$ cat src/rtl/branch_predict_unit_if.sv
// branch_predict_unit_if
//   Fetch/EX signal bundle between the fetch pipeline and branch_predict_unit.
//   master : the pipeline side; drives fetch PC, BTB result and EX resolution,
//            and receives next-PC and redirect.
//   slave  : the predictor.
//   Fetch side : pc, pc_add4, PCEN, branch_found, branch_addr
//   EX side    : ex_is_branch, ex_taken, ex_target, ex_pc_add4
//   Outputs    : npc, pred_taken, mispredict, correct_npc
//   Optional   : stat_branches, stat_mispredicts (only when PRED_STATS_EN is defined)
interface branch_predict_unit_if;
    logic [31:0] pc;
    logic [31:0] pc_add4;
    logic        PCEN;
    logic        branch_found;
    logic [31:0] branch_addr;
    logic        ex_is_branch;
    logic        ex_taken;
    logic [31:0] ex_target;
    logic [31:0] ex_pc_add4;
    logic [31:0] npc;
    logic        pred_taken;
    logic        mispredict;
    logic [31:0] correct_npc;
`ifdef PRED_STATS_EN
    logic [31:0] stat_branches;
    logic [31:0] stat_mispredicts;
`endif

    modport master (
        output pc, pc_add4, PCEN, branch_found, branch_addr,
               ex_is_branch, ex_taken, ex_target, ex_pc_add4,
        input  npc, pred_taken, mispredict, correct_npc
`ifdef PRED_STATS_EN
        , input stat_branches, stat_mispredicts
`endif
    );

    modport slave (
        input  pc, pc_add4, PCEN, branch_found, branch_addr,
               ex_is_branch, ex_taken, ex_target, ex_pc_add4,
        output npc, pred_taken, mispredict, correct_npc
`ifdef PRED_STATS_EN
        , output stat_branches, stat_mispredicts
`endif
    );
endinterface

$ cat src/rtl/branch_predict_unit.sv
// branch_predict_unit
//   Fetch-stage next-PC selector behind the BTB. A direct-mapped table of
//   2-bit saturating counters gates the BTB hit; each prediction rides the
//   ID/EX tracking pipe and is checked against the resolved outcome in EX,
//   where a mismatch raises mispredict and redirects npc to correct_npc.
//   Ports : CLK, RST (async, active high), bp (branch_predict_unit_if.slave)
//   Params: IDX_W    - counter index width, table has 2**IDX_W entries
//           CTR_INIT - counter reset value
//   Macro : PRED_STATS_EN - adds stat_branches / stat_mispredicts counters
module branch_predict_unit #(
    parameter int         IDX_W    = 4,
    parameter logic [1:0] CTR_INIT = 2'b01
) (
    input logic                  CLK,
    input logic                  RST,
    branch_predict_unit_if.slave bp
);
    localparam int ENTRIES = 1 << IDX_W;

    typedef struct packed {
        logic             pt;
        logic [31:0]      tgt;
        logic [IDX_W-1:0] idx;
    } pred_t;

    logic [1:0]       ctr [ENTRIES];
    logic [IDX_W-1:0] idx;
    logic             pred_taken;
    logic [31:0]      pred_npc;
    logic             mispredict;
    logic [31:0]      correct_npc;

    // vld_pipe[1] = ID valid, vld_pipe[2] = EX valid
    logic [2:1] vld_pipe;
    pred_t      id_p, ex_p;
    logic       id_v, ex_v;

    logic       ctr_upd;
    logic [1:0] ctr_cur, ctr_nxt;

    assign id_v = vld_pipe[1];
    assign ex_v = vld_pipe[2];

    // Prediction: table read is the pre-update value even if EX writes the same entry.
    assign idx        = bp.pc[IDX_W+1:2];
    assign pred_taken = bp.branch_found & ctr[idx][1];
    assign pred_npc   = pred_taken ? bp.branch_addr : bp.pc_add4;

    // Resolution: a taken/taken pair still mispredicts when the BTB target was wrong.
    assign mispredict  = ex_v & bp.ex_is_branch &
                         ((ex_p.pt != bp.ex_taken) |
                          (ex_p.pt & bp.ex_taken & (ex_p.tgt != bp.ex_target)));
    assign correct_npc = bp.ex_taken ? bp.ex_target : bp.ex_pc_add4;

    assign bp.pred_taken  = pred_taken;
    assign bp.mispredict  = mispredict;
    assign bp.correct_npc = correct_npc;
    assign bp.npc         = mispredict ? correct_npc : pred_npc;

    // Tracking pipe: advances only with PCEN so a held redirect stays asserted.
    always_ff @(posedge CLK or posedge RST) begin
        if (RST) begin
            vld_pipe <= '0;
            id_p     <= '0;
            ex_p     <= '0;
        end else if (bp.PCEN) begin
            if (mispredict) begin
                vld_pipe <= '0;
            end else begin
                vld_pipe <= {vld_pipe[1], 1'b1};
                id_p     <= '{pt: pred_taken, tgt: bp.branch_addr, idx: idx};
                ex_p     <= id_p;
            end
        end
    end

    // Direction training uses the resolved direction even on a target-only mispredict.
    assign ctr_upd = bp.PCEN & ex_v & bp.ex_is_branch;
    assign ctr_cur = ctr[ex_p.idx];

    always_comb begin
        ctr_nxt = ctr_cur;
        if (bp.ex_taken) begin
            if (ctr_cur != 2'b11) ctr_nxt = ctr_cur + 2'b01;
        end else begin
            if (ctr_cur != 2'b00) ctr_nxt = ctr_cur - 2'b01;
        end
    end

    always_ff @(posedge CLK or posedge RST) begin
        if (RST) begin
            for (int i = 0; i < ENTRIES; i++) ctr[i] <= CTR_INIT;
        end else if (ctr_upd) begin
            ctr[ex_p.idx] <= ctr_nxt;
        end
    end

`ifdef PRED_STATS_EN
    logic [31:0] stat_branches, stat_mispredicts;

    always_ff @(posedge CLK or posedge RST) begin
        if (RST) begin
            stat_branches    <= '0;
            stat_mispredicts <= '0;
        end else if (ctr_upd) begin
            stat_branches <= stat_branches + 32'd1;
            if (mispredict) stat_mispredicts <= stat_mispredicts + 32'd1;
        end
    end

    assign bp.stat_branches    = stat_branches;
    assign bp.stat_mispredicts = stat_mispredicts;
`endif

    // PC bits outside the index field do not affect the prediction.
    logic unused_pc_bits;
    assign unused_pc_bits = ^{bp.pc[31:IDX_W+2], bp.pc[1:0], id_v};
endmodule

$ cat src/flat_wrapper.sv
// flat-port wrapper written by rule: the top's interface ports become plain ports
module branch_predict_unit_flat 
#(
    parameter int         IDX_W    = 4,
    parameter logic [1:0] CTR_INIT = 2'b01
)
  (CLK, RST, bp_pc, bp_pc_add4, bp_PCEN, bp_branch_found, bp_branch_addr, bp_ex_is_branch, bp_ex_taken, bp_ex_target, bp_ex_pc_add4, bp_npc, bp_pred_taken, bp_mispredict, bp_correct_npc);
  branch_predict_unit_if bp_i ();
  input logic CLK;
  input logic RST;
  input wire logic [$bits(bp_i.pc)-1:0] bp_pc;
  input wire logic [$bits(bp_i.pc_add4)-1:0] bp_pc_add4;
  input wire logic [$bits(bp_i.PCEN)-1:0] bp_PCEN;
  input wire logic [$bits(bp_i.branch_found)-1:0] bp_branch_found;
  input wire logic [$bits(bp_i.branch_addr)-1:0] bp_branch_addr;
  input wire logic [$bits(bp_i.ex_is_branch)-1:0] bp_ex_is_branch;
  input wire logic [$bits(bp_i.ex_taken)-1:0] bp_ex_taken;
  input wire logic [$bits(bp_i.ex_target)-1:0] bp_ex_target;
  input wire logic [$bits(bp_i.ex_pc_add4)-1:0] bp_ex_pc_add4;
  output wire logic [$bits(bp_i.npc)-1:0] bp_npc;
  output wire logic [$bits(bp_i.pred_taken)-1:0] bp_pred_taken;
  output wire logic [$bits(bp_i.mispredict)-1:0] bp_mispredict;
  output wire logic [$bits(bp_i.correct_npc)-1:0] bp_correct_npc;
  assign bp_i.pc = bp_pc;
  assign bp_i.pc_add4 = bp_pc_add4;
  assign bp_i.PCEN = bp_PCEN;
  assign bp_i.branch_found = bp_branch_found;
  assign bp_i.branch_addr = bp_branch_addr;
  assign bp_i.ex_is_branch = bp_ex_is_branch;
  assign bp_i.ex_taken = bp_ex_taken;
  assign bp_i.ex_target = bp_ex_target;
  assign bp_i.ex_pc_add4 = bp_ex_pc_add4;
  assign bp_npc = bp_i.npc;
  assign bp_pred_taken = bp_i.pred_taken;
  assign bp_mispredict = bp_i.mispredict;
  assign bp_correct_npc = bp_i.correct_npc;
  branch_predict_unit #(.IDX_W(IDX_W), .CTR_INIT(CTR_INIT)) u_core (.CLK(CLK), .RST(RST), .bp(bp_i));
endmodule
$ cat config.mk
export PLATFORM = asap7
export DESIGN_NAME = branch_predict_unit_flat
export DESIGN_NICKNAME = d
export VERILOG_FILES = /design/src/rtl/branch_predict_unit_if.sv /design/src/rtl/branch_predict_unit.sv /design/src/flat_wrapper.sv
export SDC_FILE = /design/constraint.sdc
export NUM_CORES = 1
export LEC_CHECK = 0
export BUFFER_PORTS_ARGS = -buffer_cell BUFx2_ASAP7_75t_R
export CORE_MARGIN = 1
export CORE_UTILIZATION = 47
export CORNER = TC
export CTS_CLUSTER_SIZE = 30
export DETAILED_ROUTE_END_ITERATION = 8
export PLACE_DENSITY = 0.74
export SLEW_MARGIN = 30
export SYNTH_ARGS = -nofsm -noshare
export SYNTH_HDL_FRONTEND = slang
export SYNTH_SLANG_ARGS = --single-unit
$ cat constraint.sdc
# times in ps, capacitances in fF
create_clock -name CLK -period 770 [get_ports CLK]
set_input_delay 154 -clock CLK [delete_from_list [all_inputs] [get_ports CLK]]
set_output_delay 154 -clock CLK [all_outputs]
set_load 5 [all_outputs]
==> impl_metrics.toml <==
[status]
status = "completed"

[clocking]
root_buffer = "BUFx4"
htree_levels = 3
cts_buffer_depth = 2
ctsHoldBuffers = 0
cts_buffers = 9
cts_resized = 0
cts.repair_timing.setup_buffer_count = 0
clkTransAtPathRegs_ps = 35
clock_latency_ps = 70
clock-sinks = 108
cts_tree = "built"

[critical_path]
path_class = "primary input to primary output"
crit_family = "buffers and inverters"
worst-path-max-fanout = 19
worstSetupStartpointType = "primary input"
arrival_ps = 517
crit_required_ps = 616
cpPeakStageDelay_ps = 99
end_kind = "primary output"
cp_common_cell = "BUFx2"
cp_cell_sequence = "BUFx2 > INVx2 > AO211x2 > AO32x1 > OR4x1 > BUFx3 > AND3x1 > OA31x2 > BUFx2"
worst-path-buf-inv = 4
slowest_stage = "OR4x1"

[die]
start_util_pct = 48.3
die_h_um = 17.5
die_area_um2 = 305
die-width_um = 17.5
core_area_um2 = 233
row_count = 56
ios = 232

[placement]
port-buffer-count = 203
gp_congestion = 0.567
place_area_um2 = 131
hpwlAfterDp_um = 2150
dp.cells = 1199
post-place-ws_ps = 108

[detailed_routing]
wl_um = 2970
routed-wl-m4_um = 398
drt_iter0_drc = 324
ant_nets = 0
wl_per_cell_um = 2.44
vias_per_cell = 7.60
drt-m2-wl_um = 1050
drc = 0
drt_first_pass_iters = 4
vias = 9252
m3_length_um = 1360

[finish]
ff_latch_area_um2 = 40.9
area_delta_synth_final_pct = 18.4
fin_cells = 1217
multi_input_area_um2 = 61.8
diodes = 0
drive_gt1_share_pct = 39.2
final_area_um2 = 133
fillerInstances = 1268
final_nets = 1266

[timing]
setup_violations = 0
slew_viol_final = 0
post-route-period-util_pct = 87.1
setup_ws_ps = 99.2
layout_min_cycle_time_ps = 671
final.setup.tns_ps = 0
finClkSkew_ps = 6.82
finalHoldViolCount = 0
rsz0062_at_grt = "false"
relSlewSlack_pct = 39.7
max_slew.worst_pin.slew_ps = 193
max_clock_freq_mhz = 1490

[power_and_ir_drop]
p_leak_nw = 88.6
ir_drop_mv = 1.78
power.density_nw_per_um2 = 5100
p_total_uw = 678

[min_path]
hp-class = "flip-flop to flip-flop"

[logic_synthesis]
yosysUniqueCellTypes = 39
synthArstFlopShare_pct = 100
synth_ff_type = "DFFASRHQNx1"
ys_ff_latch = 108
syn-instance-count = 825
synthTopCellsByArea = "DFFASRHQNx1 (36%), AND3x1 (8.5%), AO21x1 (7.2%)"
synth_top_area_cell = "DFFASRHQNx1"
syn-cell-area_um2 = 112
synth_top_area_share_pct = 36.4
yosysSeqAreaShare_pct = 36.4
synth_warnings = 1
avgSynthCellArea_um2 = 0.136

[global_routing]
grt_pass1_wl_um = 4440
grt_max_degree = 75
gr-total-overflow = 0
grt_pass1_vias = 8404
grt_use_total_pct = 11.4

[run]
drv_cap = 0
## layer usage
metal / up-vias / part of all wire [%] / global-route usage [%]
M1: 3348 / - / -
M2: 5056 / 36 / 27.3
M3: 713 / 46 / 21.7
M4: 135 / 13 / 3.80
M5: 0 / 5.2 / 3.61
M6: 0 / 0 / 0
M7: - / 0 / 0
## placed cells by master, fill, tap and decap left out, types with 2 or more instances in the layout
cell and n:
BUFx3 14, TIEHIx1 108, AOI221x1 4, XNOR2x2 6, NAND3x1 2, XOR2x2 11, OAI21x1 3, INVx3 2
NOR2x1 45, AOI21x1 30, OR5x1 2, INVx5 2, OA211x2 42, BUFx6f 3, AND3x1 109, AO221x1 6
OA21x2 8, DFFASRHQNx1 108, AND4x1 7, OA31x2 32, AO32x1 2, AO22x1 3, AO211x2 6, OR4x1 8
BUFx2 204, AND2x2 59, AO21x1 93, AO21x2 20, NAND2x1 18, INVx1 71, MAJx2 2, OR3x1 43
BUFx4 9, INVx2 2, NOR3x1 5, OR2x2 3, OAI22x1 4
## path summary, 6_finish.rpt
kind / startpoint / to / slack, ps / cells after the start
min reg2reg: u_core.id_p[22]$_DFFE_PP0P_ / u_core.ex_p[22]$_DFFE_PP0P_ / 50 / 1
min in group asynchronous: RST / u_core.id_p[31]$_DFFE_PP0P_ / 96 / 2
max: bp_pc[2] / bp_npc[16] / 99 / 9
min: u_core.id_p[22]$_DFFE_PP0P_ / u_core.ex_p[22]$_DFFE_PP0P_ / 50 / 1
max reg2reg: u_core.ex_p[29]$_DFFE_PP0P_ / u_core.id_p[6]$_DFFE_PP0P_ / 327 / 7
max in group asynchronous: RST / u_core.ex_p[14]$_DFFE_PP0P_ / 547 / 3
## stage by stage
step	utilization, %	hold slack [ps]
after detailed placement	56.1	56.1
after global placement	56.0	55.6
after CTS	56.9	52.2
after global routing	57.2	54.4
after floorplan	-	53.7
final	57.2	50.5
## state kept, by name (all words and copies together), names as in the netlist
signal / flops
u_core.ex_p: 37
u_core.id_p: 37
u_core.ctr: 32
u_core.vld_pipe: 2
## layout make-up
type | instances | share of cell area, %
Clock buffer | 11 | 0.899
Inverter | 74 | 2.48
Clock inverter | 5 | 0.559
Tie cell | 108 | 3.55
Sequential cell | 108 | 30.8
Multi-Input combinational cell | 577 | 46.5
Tap cell | 112 | 2.45
Timing Repair Buffer | 222 | 12.8
## cells by family after synthesis
family                     Yosys count  share of synthesized area [%]
buffers and inverters              139                           8.50
xor gates and xnor gates            17                           2.43
and+or+nand+nor                    303                           24.4
adders and majority gates            2                          0.234
DFF                                108                           36.4
other                                1                         0.0389
AOI/OAI and AO/OA                  255                           28.0
## cell usage after synthesis, types with 7 or more instances
cell         instances
NOR2x1              45
BUFx2               47
OA21x2               8
BUFx6f              10
AND4x1               7
OR4x1                8
AOI21x1             30
AND2x2              59
OA31x2              32
AO21x1              93
AND3x1             109
AO21x2              20
INVx1               72
DFFASRHQNx1        108
OR3x1               43
XOR2x2              11
OA211x2             42
NAND2x1             18
## report_power, final
| part | total, mW | internal (mW) | leakage (nW) | switching, mW |
|---|---|---|---|---|
| Sequential | 0.263 | 0.217 | 19.7 | 0.0467 |
| Clock | 0.0920 | 0.0324 | 2.11 | 0.0596 |
| Combinational | 0.323 | 0.157 | 66.7 | 0.166 |
## worst register-to-register path, stage delays in order (launching register included)
cell and delay (ps):
DFFASRHQNx1 76, AO22x1 34, OR5x1 53, OR2x2 27
OR5x2 61, NAND2x2 62, BUFx6f 64, AO21x2 48
(Power assumes the default switching activity.)
